**src/rtl/seg_pkg.sv**
```systemverilog
`default_nettype none
// ============================================================================
//  Module      : seg_pkg
//  Description : Shared constants and types for the four-digit seven-segment
//                display controller: hex decode table, all-off patterns,
//                scan state enumeration and a leading-zero helper.
//  Revision    : 1.0  initial release
// ============================================================================
package seg_pkg;

   // Anode pattern with every digit disabled (active-low anodes)
   localparam logic [3:0] ANODE_OFF   = 4'b1111;

   // Segment pattern with every segment dark (active-low, bit0 = a .. bit6 = g)
   localparam logic [6:0] SEGMENT_OFF = 7'h7F;

   // Active-low hex glyphs, indexed by nibble value (element 15 listed first)
   localparam logic [15:0][6:0] HEX_SEG = {
      7'h0E,   // F
      7'h06,   // E
      7'h21,   // d
      7'h46,   // C
      7'h03,   // b
      7'h08,   // A
      7'h10,   // 9
      7'h00,   // 8
      7'h78,   // 7
      7'h02,   // 6
      7'h12,   // 5
      7'h19,   // 4
      7'h30,   // 3
      7'h24,   // 2
      7'h79,   // 1
      7'h40    // 0
   };

   // Scan sequencer states
   typedef enum logic [1:0] {
      IDLE  = 2'd0,
      BLANK = 2'd1,
      DRIVE = 2'd2
   } state_t;

   // True when every nibble from digit upward to digit 3 is zero.
   // Digit 0 always reports false so the rightmost digit is never suppressed.
   function automatic logic upper_nibbles_zero(input logic [15:0] value,
                                               input logic [1:0]  digit);
      logic zero;
      zero = 1'b0;
      case (digit)
         2'd1:    zero = (value[15:4]  == 12'h000);
         2'd2:    zero = (value[15:8]  == 8'h00);
         2'd3:    zero = (value[15:12] == 4'h0);
         default: zero = 1'b0;
      endcase
      return zero;
   endfunction

endpackage
`default_nettype wire

```
**src/rtl/hex_to_seg.sv**
```systemverilog
`default_nettype none
// ============================================================================
//  Module      : hex_to_seg
//  Description : Combinational hex nibble to active-low seven-segment decoder
//                with a blank override that turns every segment off.
//  Revision    : 1.0  initial release
// ============================================================================
module hex_to_seg
   import seg_pkg::*;
(
   input  logic [3:0] nibble,
   input  logic       blank,
   output logic [6:0] segment
);

   // Table lookup, forced dark when the digit is suppressed
   assign segment = blank ? SEGMENT_OFF : HEX_SEG[nibble];

endmodule
`default_nettype wire

```
**src/rtl/seven_seg_display_controller.sv**
```systemverilog
`default_nettype none
// ============================================================================
//  Module      : seven_seg_display_controller
//  Description : Sequenced scanner for a four-digit common-anode display.
//                Each digit slot lasts PRESCALE cycles and opens with
//                BLANK_CYCLES of all-anodes-off to suppress ghosting. New
//                values arrive over valid/ready into a one-entry pending
//                register and are committed only at frame boundaries (or any
//                time while idle), so a frame never mixes two values.
//  Revision    : 1.0  initial release
// ============================================================================
module seven_seg_display_controller
   import seg_pkg::*;
#(
   parameter int PRESCALE     = 1000,
   parameter int BLANK_CYCLES = 16,
   parameter int LZ_BLANK     = 1
)
(
   input  logic        clock,
   input  logic        reset,
   input  logic        enable,
   input  logic        load_valid,
   input  logic [15:0] load_data,
   input  logic [3:0]  load_dp,
   output logic        load_ready,
   output logic [3:0]  anode,
   output logic [6:0]  segment,
   output logic        dp,
   output logic        frame_done
);

   localparam int            PW         = $clog2(PRESCALE);
   localparam logic [PW-1:0] LAST_COUNT = PW'(PRESCALE - 1);
   localparam logic [PW-1:0] BLANK_END  = PW'(BLANK_CYCLES);
   localparam logic [PW-1:0] SLOT_START = '0;
   localparam bit            LZ_EN      = (LZ_BLANK != 0);

   // Scan sequencer state
   state_t        state;
   logic [PW-1:0] prescaler;
   logic [1:0]    digit;

   // Value currently shown and the one-entry staging register behind it
   logic [15:0]   display_data;
   logic [3:0]    display_dp;
   logic [15:0]   pending_data;
   logic [3:0]    pending_dp;
   logic          pending_full;

   // Combinational helpers
   logic          tick;
   logic          last_digit;
   logic          commit;
   logic          accept;
   logic [PW-1:0] prescaler_next;
   logic [3:0]    cur_nibble;
   logic          digit_blank;
   logic [6:0]    digit_seg;

   // End of a digit slot; only meaningful while scanning
   assign tick       = (state != IDLE) && (prescaler == LAST_COUNT);
   assign last_digit = (digit == 2'd3);

   // Pending value moves to the display at a frame boundary, or at once when idle
   assign commit     = pending_full && ((tick && last_digit) || (state == IDLE));
   assign accept     = load_valid && !pending_full;
   assign load_ready = !pending_full;

   // Nibble for the digit being scanned, with leading-zero suppression
   assign cur_nibble  = display_data[{digit, 2'b00} +: 4];
   assign digit_blank = LZ_EN && upper_nibbles_zero(display_data, digit);

   hex_to_seg u_hex_to_seg (
      .nibble  (cur_nibble),
      .blank   (digit_blank),
      .segment (digit_seg)
   );

   // Next prescaler value: cleared while idle or disabled and at each slot end
   always_comb begin
      prescaler_next = '0;
      if (enable && (state != IDLE) && !tick) begin
         prescaler_next = prescaler + PW'(1);
      end
   end

   // Scan FSM, slot counters and registered pin drivers
   always_ff @(posedge clock or posedge reset) begin
      if (reset) begin
         state      <= IDLE;
         prescaler  <= '0;
         digit      <= 2'd0;
         anode      <= ANODE_OFF;
         segment    <= SEGMENT_OFF;
         dp         <= 1'b1;
         frame_done <= 1'b0;
      end else begin
         prescaler  <= prescaler_next;
         frame_done <= enable && tick && last_digit;
         if (!enable) begin
            // Go dark immediately and restart from digit 0 on re-enable
            state   <= IDLE;
            digit   <= 2'd0;
            anode   <= ANODE_OFF;
            segment <= SEGMENT_OFF;
            dp      <= 1'b1;
         end else begin
            // State follows the position within the slot
            state <= (prescaler_next < BLANK_END) ? BLANK : DRIVE;

            if (state == IDLE) begin
               digit <= 2'd0;
            end else if (tick) begin
               digit <= digit + 2'd1;
            end

            anode <= (state == DRIVE) ? ~(4'b0001 << digit) : ANODE_OFF;

            // Cathodes change only at a slot start, while anodes are still off
            if ((state != IDLE) && (prescaler == SLOT_START)) begin
               segment <= digit_seg;
               dp      <= ~display_dp[digit];
            end
         end
      end
   end

   // Load handshake and frame-aligned commit of the pending value
   always_ff @(posedge clock or posedge reset) begin
      if (reset) begin
         pending_data <= 16'h0000;
         pending_dp   <= 4'h0;
         pending_full <= 1'b0;
         display_data <= 16'h0000;
         display_dp   <= 4'h0;
      end else begin
         if (accept) begin
            pending_data <= load_data;
            pending_dp   <= load_dp;
            pending_full <= 1'b1;
         end else if (commit) begin
            pending_full <= 1'b0;
         end

         if (commit) begin
            display_data <= pending_data;
            display_dp   <= pending_dp;
         end
      end
   end

endmodule
`default_nettype wire

```
**config.mk**
```make
export PLATFORM = asap7
export DESIGN_NAME = seven_seg_display_controller
export DESIGN_NICKNAME = d
export VERILOG_FILES = /design/src/rtl/seg_pkg.sv /design/src/rtl/hex_to_seg.sv /design/src/rtl/seven_seg_display_controller.sv
export SDC_FILE = /design/constraint.sdc
export NUM_CORES = 1
export LEC_CHECK = 0
export ABC_AREA = 1
export BUFFER_PORTS_ARGS = -buffer_cell BUFx2_ASAP7_75t_R
export CAP_MARGIN = 15
export CORE_ASPECT_RATIO = 1.4
export CORE_MARGIN = 1
export CORE_UTILIZATION = 30
export CORNER = TC
export CTS_BUF_LIST = BUFx16f_ASAP7_75t_R
export DETAILED_ROUTE_END_ITERATION = 12
export GPL_ROUTABILITY_DRIVEN = 0
export SKIP_CTS_REPAIR_TIMING = 1
export SLEW_MARGIN = 40
export SYNTH_ARGS = -nofsm -noshare
export SYNTH_HDL_FRONTEND = slang
export SYNTH_SLANG_ARGS = --single-unit
```
**constraint.sdc**
```tcl
# times in ps, capacitances in fF
create_clock -name clock -period 760 [get_ports clock]
set_clock_uncertainty 5 [all_clocks]
set_input_delay 76 -clock clock [delete_from_list [all_inputs] [get_ports clock]]
set_output_delay 76 -clock clock [all_outputs]
set_load 5 [all_outputs]
```
==> flow_summary.yaml, run 1 <==
clock_network:
  cts_tree: "built"
  clk_pin_slew_ps: 11
  clk_path_buf_depth: 2
  clk-insertion-delay-late_ps: 47
  root_buffer: "BUFx16f"
  clock-sinks: 68
  cts_buffers: 9
  htreeDepth: 3
setup_path:
  cp-end-kind: "flip-flop"
  startpoint_type: "flip-flop"
  worstPathMaxFanout: 41
  cp_data_required_time_ps: 777
  cp.arrival_ps: 361
  critPathKind: "reg -> reg"
finish:
  n_fill_cell: 906
  multi_input_area_um2: 24.2
  final_cell_mix: "72 x INVx1, 68 x DFFASRHQNx1, 68 x TIEHIx1, 50 x NAND2x1, 45 x NOR2x1"
  syn2layout_area_growth_pct: 20.8
  antennaDiodeCount: 0
  layout-drive-gt1-share_pct: 19.2
  nets: 520
  layout_commonest_cell: "INVx1"
  register_area_um2: 25.8
synthesis:
  synth_top_area_share_pct: 47.1
  postSynthCellCount: 391
  yosysTopAreaCell: "DFFASRHQNx1"
  ys_ff_latch: 68
  yosys-top-cells-area: "DFFASRHQNx1 47%, NAND2x1 8.0%, NOR2x1 7.2%"
  synth_area_per_cell_um2: 0.140
  yosysWarnings: 1
  seq_area_frac_synth_pct: 47.1
  syn_area_um2: 54.8
  yosysUniqueCellTypes: 32
routing:
  via_per_inst: 5.26
  wirelength_um: 846
  wl_m4_um: 46
  dr_wl_m3_um: 462
  first_iter_violations: 79
  first_pass_iters: 2
  wirelength_m2_um: 307
  wl_per_cell_um: 1.37
  vias: 3246
  drc_errors: 0
  drt.antenna.violating_nets: 0
place:
  post-dp-hpwl_um: 677
  io_buffer_count: 37
timing:
  tns_ps: 0
  fin_crit_sh_pct: 45.2
  worst_slew_pin_slew_ps: 173
  fmax_mhz: 2910
  hold_violations: 0
  period_needed_ps: 343
  max_slew_margin_pct: 46.1
  slew_violations: 0
  setup_viol: 0
  hold-worst-slack_ps: 39.7
  rsz0062_at_grt: "no"
global_route:
  grt_pass1_wl_um: 1470
  first_global_vias: 3266
  overflow: 0
  grt_usage_pct: 4.69
  grt_max_degree: 49
job:
  cap_viol_max_count: 0
floorplan:
  coreArea_um2: 178
  die_w_um: 13.4
  pin_count: 38
  num_rows: 58
  die_area_um2: 241
  die_y_um: 18.0
  start_util_pct: 30.8
power_and_ir_drop:
  worst_ir_drop_vdd_mv: 1.40
  p_leak_nw: 43.0
  power_density_mw_per_mm2: 5340
outcome:
  status: "completed"
min_path:
  hold_path_class: "in -> async"
logic make-up after synthesis:
logic type / Yosys count / share of synthesized area (%)
buf+inv: 90 / 8.68
other cells: 1 / 0.0799
compound gates: 85 / 17.4
flops: 68 / 47.1
simple gates: 143 / 25.6
xor+xnor: 4 / 1.17
cells in the mapped netlist, drive strengths merged:
cell type / count
INV: 78
OAI22: 2
OR3: 6
OA22: 1
NAND2: 54
DFFASRHQN: 68
AND3: 6
NOR3: 4
AOI21: 15
AND2: 13
OA21: 6
OR2: 1
AO21: 24
AOI22: 7
AND4: 2
BUF: 12
TIEHI: 1
NOR2: 50
OAI21: 29
XOR2: 4
NAND3: 7
AOI221: 1
power breakdown:
part | total (mW) | switching, mW | internal [mW]
Clock | 0.133 | 0.0487 | 0.0843
Sequential | 0.130 | 0.0171 | 0.113
Combinational | 0.0904 | 0.0566 | 0.0338
Total | 0.353 | 0.122 | 0.231
final cells by class:
| cell class | count | area share, % |
|---|---|---|
| clock inverter | 7 | 0.771 |
| multi-input combinational | 232 | 36.5 |
| timing repair buffer | 39 | 4.34 |
| clock buffer | 9 | 4.36 |
| sequential | 68 | 39.0 |
| tap | 116 | 5.11 |
| tie | 68 | 4.49 |
| inverter | 78 | 5.42 |
stage by stage:
step	power [mW]	instance area (um2)	worst slack [ps]	std cells	util, %
2_1_floorplan	0.211	57.7	400	458	-
3_3_place_gp	0.222	62.8	428	601	35.4
3_5_place_dp	0.223	62.8	424	601	35.4
4_1_cts	0.356	66.2	422	617	37.3
5_1_grt	0.366	66.2	405	617	37.3
6_report	0.353	66.2	417	617	37.3
state kept, by name (all words and copies together) (netlist names):
name and flops:
display_dp 4, anode 4, frame_done 1, prescaler 10, pending_full 1, dp 1, pending_data 16, pending_dp 4
state 2, digit 2, segment 7, display_data 16
critical path: stages, from the launching register on:
cell and delay [ps]:
DFFASRHQNx1 77, NOR2x2 23, NAND2x1 13, NOR2x1 19, AND2x2 30, NAND2x1 11
AOI21x1 13, BUFx3 70, NAND2x1 26, OAI21x1 12
worst paths after layout:
| kind | slack [ps] | cells after the start | start | endpoint |
|---|---|---|---|---|
| worst min register to register | 51 | 1 | display_data[0] | display_data[0] |
| worst max register to register | 417 | 9 | prescaler[6] | display_data[0] |
| max in group asynchronous | 541 | 3 | reset | segment[6] |
| worst max-delay path | 417 | 9 | prescaler[6] | display_data[0] |
| worst min-delay path | 40 | 2 | reset | pending_data[14] |
| min in group clock | 45 | 2 | load_data[7] | pending_data[7] |
per-layer routing:
layer  global-route usage [%]  share of wire [%]
M7                          0                  0
M6                          0                  0
M5                       1.92                3.4
M4                       1.47                5.4
M3                       10.2                 55
M2                       9.27                 36
No activity file was read; power rests on OpenSTA's default activity.
==> inputs of run 2 (changes only) <==
==> constraint.sdc (replaced) <==
# times in ps, capacitances in fF
create_clock -name clock -period 290 [get_ports clock]
set_clock_uncertainty 5 [all_clocks]
set_input_delay 29 -clock clock [delete_from_list [all_inputs] [get_ports clock]]
set_output_delay 29 -clock clock [all_outputs]
set_load 5 [all_outputs]
==> run 2 against run 1 <==
Core utilization is 2.7 points higher. Routed wire length is 8.9% higher. Sequential power grew to 2.6 times the previous value. Flip-flop and latch count stayed put. Via count is 6.3% higher. Clock-buffer cell count stayed put. Critical path depth is 1 lower. Combinational power grew to 2.9 times the previous value. Total power grew to 2.6 times the previous value. Global-route usage is 0.12 points higher. Highest routed layer unchanged.
==> flow_summary.yaml, run 2 (synthesized netlist as in run 1, its figures left out) <==
routing:
  first_pass_iters: 3
  wirelength_um: 921
  wl_per_cell_um: 1.38
  first_iter_violations: 73
  vias: 3449
  drc_errors: 0
  wl_m4_um: 48
  dr_wl_m3_um: 516
  wirelength_m2_um: 328
  via_per_inst: 5.16
  drt.antenna.violating_nets: 0
floorplan:
  start_util_pct: 30.8
  coreArea_um2: 178
  die_y_um: 18.0
  die_w_um: 13.4
  die_area_um2: 241
  num_rows: 58
  pin_count: 38
setup_path:
  cp-end-kind: "flip-flop"
  cp_data_required_time_ps: 310
  crit_top_cell: "NAND2x1"
  reg2reg_setup_slack_ps: 7
  critPathKind: "reg -> reg"
  slowest_stage: "DFFASRHQNx1"
  cpPeakStageDelay_ps: 72
  cp.arrival_ps: 303
  worstPathMaxFanout: 12
  crit_path_cell_trace: "NOR2x2 -> NAND2x1 -> NOR2x1 -> AND2x4 -> NAND2x1 -> AOI21x1 -> BUFx4 -> OAI21x1"
  startpoint_type: "flip-flop"
clock_network:
  clk_pin_slew_ps: 10
  clk-insertion-delay-late_ps: 48
  root_buffer: "BUFx16f"
  clock-sinks: 68
  cts_buffers: 9
  clk_path_buf_depth: 2
  cts_tree: "built"
  htreeDepth: 3
finish:
  nets: 573
  layout_commonest_cell: "INVx1"
  final_cell_mix: "73 x INVx1, 68 x DFFASRHQNx1, 68 x TIEHIx1, 58 x BUFx2, 50 x NAND2x1"
  syn2layout_area_growth_pct: 29.5
  layout-drive-gt1-share_pct: 26.8
  top_regs: "display_data (16), pending_data (16), prescaler (10)"
  fin_util_pct: 39.9
  antennaDiodeCount: 0
global_route:
  first_global_vias: 3293
  overflow: 0
  grt_pass1_wl_um: 1490
  grt_max_degree: 28
  grt_usage_pct: 4.81
timing:
  rsz0062_at_grt: "yes"
  max_slew_margin_pct: 53.4
  period_needed_ps: 283
  setup_viol: 0
  hold_violations: 0
  slew_violations: 0
  worst_slew_pin_slew_ps: 149
  fin_crit_sh_pct: 97.6
  fmax_mhz: 3530
power_and_ir_drop:
  power_mw: 0.934
  worst_ir_drop_vdd_mv: 4.09
  power_density_mw_per_mm2: 13200
  p_leak_nw: 50.6
job:
  cap_viol_max_count: 0
outcome:
  status: "completed"
min_path:
  hold_path_class: "in -> async"
place:
  post-dp-hpwl_um: 729
  io_buffer_count: 37
==> run 2: worst paths after layout <==
kind	start	endpoint	cells after the start
setup / recovery	prescaler[7]	display_dp[2]	8
hold / removal	reset	display_data[14]	2
setup reg to reg	prescaler[7]	display_dp[2]	8
hold reg to reg	display_dp[0]	display_dp[0]	1
max in group asynchronous	reset	display_dp[2]	3
min in group clock	enable	frame_done	2
==> run 2: per-stage QoR <==
stage / setup TNS [ps] / hold slack [ps] / instances / setup slack, ps / cell area [um2]
final: 0 / 2.59 / 668 / 6.83 / 70.9
after global routing: -6.58 / 2.70 / 668 / -1.72 / 70.9
after CTS: 0 / -3.65 / 636 / 0.878 / 68.2
after detailed placement: -6.26 / 48.2 / 622 / -1.63 / 65.0
after global placement: 0 / 48.3 / 622 / 1.29 / 65.0
after floorplan: 0 / 27.8 / 458 / 8.66 / 57.7
==> run 2: area by class of cell <==
class                           instances  area, um2
Clock buffer                            9       2.89
Multi-Input combinational cell        232       24.4
Clock inverter                          5      0.277
Inverter                               78       3.59
Fill cell                             890        107
Tie cell                               68       2.97
Tap cell                              116       3.38
Sequential cell                        68       25.8
Timing Repair Buffer                   92       7.68
==> run 2: where the power goes <==
group	switching [mW]	leakage, nW	internal (mW)
combinational	0.157	34.3	0.105
clock	0.116	4.83	0.216
sequential	0.0441	11.5	0.296
total	0.317	50.6	0.617
==> run 2: per-layer routing <==
| metal | part of all wire [%] | GRT usage [%] |
|---|---|---|
| M2 | 36 | 9.49 |
| M7 | 0 | 0 |
| M5 | 2.9 | 2.06 |
| M6 | 0 | 0 |
| M4 | 5.2 | 1.46 |
| M3 | 56 | 10.5 |
==> run 2: critical path, delay by kind of cell (launching register included) <==
family                 cells  cell delay (ps)
buffers and inverters      1               46
and+or+nand+nor            5               99
AOI/OAI and AO/OA          2               36
DFF                        1               72
==> inputs of run 3 (changes only) <==
--- a/config.mk
+++ b/config.mk
@@ -10,11 +10,12 @@
 export CAP_MARGIN = 15
 export CORE_ASPECT_RATIO = 1.4
 export CORE_MARGIN = 1
-export CORE_UTILIZATION = 30
+export CORE_UTILIZATION = 46
 export CORNER = TC
 export CTS_BUF_LIST = BUFx16f_ASAP7_75t_R
 export DETAILED_ROUTE_END_ITERATION = 12
 export GPL_ROUTABILITY_DRIVEN = 0
+export PLACE_DENSITY = 0.66
 export SKIP_CTS_REPAIR_TIMING = 1
 export SLEW_MARGIN = 40
 export SYNTH_ARGS = -nofsm -noshare
==> constraint.sdc (replaced) <==
# times in ps, capacitances in fF
create_clock -name clock -period 310 [get_ports clock]
set_clock_uncertainty 5 [all_clocks]
set_input_delay 31 -clock clock [delete_from_list [all_inputs] [get_ports clock]]
set_output_delay 31 -clock clock [all_outputs]
set_load 5 [all_outputs]
==> run 3 against run 2 <==
First-iteration DRC count shrank 21%. Highest routed layer unchanged. Flip-flop and latch count is the same. Worst setup slack gained 7.0 ps. Core utilization grew 19 points.
==> flow_summary.yaml, run 3 (synthesized netlist as in run 1, its figures left out) <==
place:
  io_buffer_count: 37
  place_inst: 591
  post-dp-hpwl_um: 657
  dp_slack_ps: 13.1
timing:
  rsz0062_at_grt: "no"
  hold_violations: 0
  worst_slew_pin_slew_ps: 86.3
  fmax_mhz: 3380
  slew_violations: 0
  period_needed_ps: 296
  tns_ps: 0
  fin_crit_sh_pct: 95.6
  max_slew_margin_pct: 73.0
  hold-worst-slack_ps: 1.68
  setup_slack_ps: 13.8
  setup_viol: 0
finish:
  layout_commonest_cell: "INVx1"
  top_regs: "display_data (16), pending_data (16), prescaler (10)"
  layout-drive-gt1-share_pct: 24.0
  syn2layout_area_growth_pct: 24.7
  antennaDiodeCount: 0
  final_cell_mix: "72 x INVx1, 68 x DFFASRHQNx1, 68 x TIEHIx1, 57 x BUFx2, 50 x NAND2x1"
  nets: 552
  final_cells: 627
  n_fill_cell: 659
  multi_input_area_um2: 24.2
  register_area_um2: 25.8
routing:
  dr_wl_m3_um: 447
  wirelength_m2_um: 294
  first_iter_violations: 58
  vias: 3267
  drt.antenna.violating_nets: 0
  wl_per_cell_um: 1.31
  drc_errors: 0
  wirelength_um: 820
  wl_m4_um: 51
  via_per_inst: 5.21
  first_pass_iters: 3
setup_path:
  cp.arrival_ps: 316
  startpoint_type: "flip-flop"
  critPathKind: "reg -> reg"
  worstPathMaxFanout: 26
  cp_data_required_time_ps: 330
  cp-end-kind: "flip-flop"
  r2r_start: "prescaler[7]"
  critPathLaunch: "prescaler[7]"
clock_network:
  clk_path_buf_depth: 2
  clk-insertion-delay-late_ps: 47
  root_buffer: "BUFx16f"
  cts_buffers: 9
  clk_pin_slew_ps: 10
  htreeDepth: 3
  cts_tree: "built"
  clock-sinks: 68
outcome:
  status: "completed"
global_route:
  grt_usage_pct: 6.61
  grt_pass1_wl_um: 1430
  grt_max_degree: 30
  overflow: 0
  first_global_vias: 3278
power_and_ir_drop:
  worst_ir_drop_vdd_mv: 4.02
  p_leak_nw: 46.9
  power_density_mw_per_mm2: 12800
floorplan:
  die_w_um: 11.2
  die_y_um: 14.9
  num_rows: 47
  start_util_pct: 47.0
  pin_count: 38
  coreArea_um2: 116
  die_area_um2: 167
min_path:
  min_from: "load_dp[2]"
  hold_path_class: "in -> reg"
job:
  cap_viol_max_count: 0
## run 3: report_power, final
group          internal, mW  leakage [nW]  switching, mW
sequential            0.276          11.5         0.0427
clock                 0.207          5.17          0.118
combinational        0.0883          30.2          0.140
## run 3: through the flow
| step | utilization [%] | power (mW) | area [um2] |
|---|---|---|---|
| after global placement | 54.4 | 0.546 | 63.4 |
| final | 58.6 | 0.873 | 68.3 |
| after floorplan | - | 0.516 | 57.7 |
| after global routing | 58.6 | 0.907 | 68.3 |
| after CTS | 57.4 | 0.876 | 66.8 |
| after detailed placement | 54.4 | 0.549 | 63.4 |
## run 3: final timing paths
check,end,cells after the start,slack [ps]
worst max-delay path,display_dp[0],9,14
worst min-delay path,pending_dp[2],2,2
worst max register to register,display_dp[0],9,14
worst min register to register,display_data[1],1,51
max in group asynchronous,segment[3],4,194
min in group asynchronous,pending_data[9],3,12
## run 3: per-layer routing
layer  up-vias  GRT usage [%]  part of all wire, %
M4          24           2.83                  6.2
M5           0           2.37                  3.2
M1        1415              -                    -
M6           0              0                    0
M7           -              0                    0
M3          89           14.1                   55
M2        1739           12.9                   36
## run 3: area by class of cell
cell class	count	share of cell area (%)
flip-flops and latches	68	37.7
multi-input cells	232	35.4
repair buffers	71	8.22
inverters	78	5.25
tie cells	68	4.36
clock buffers	9	4.23
well taps	94	4.01
clock inverters	7	0.769
## run 3: critical path, cell delays in order, from the launching register on
cell         delay, ps
DFFASRHQNx1         76
NOR2x2              22
NAND2x1             13
NOR2x1              19
AND2x2              29
NAND2x1             11
AOI21x1             23
BUFx6f              39
NAND2x1             18
OAI21x1             11
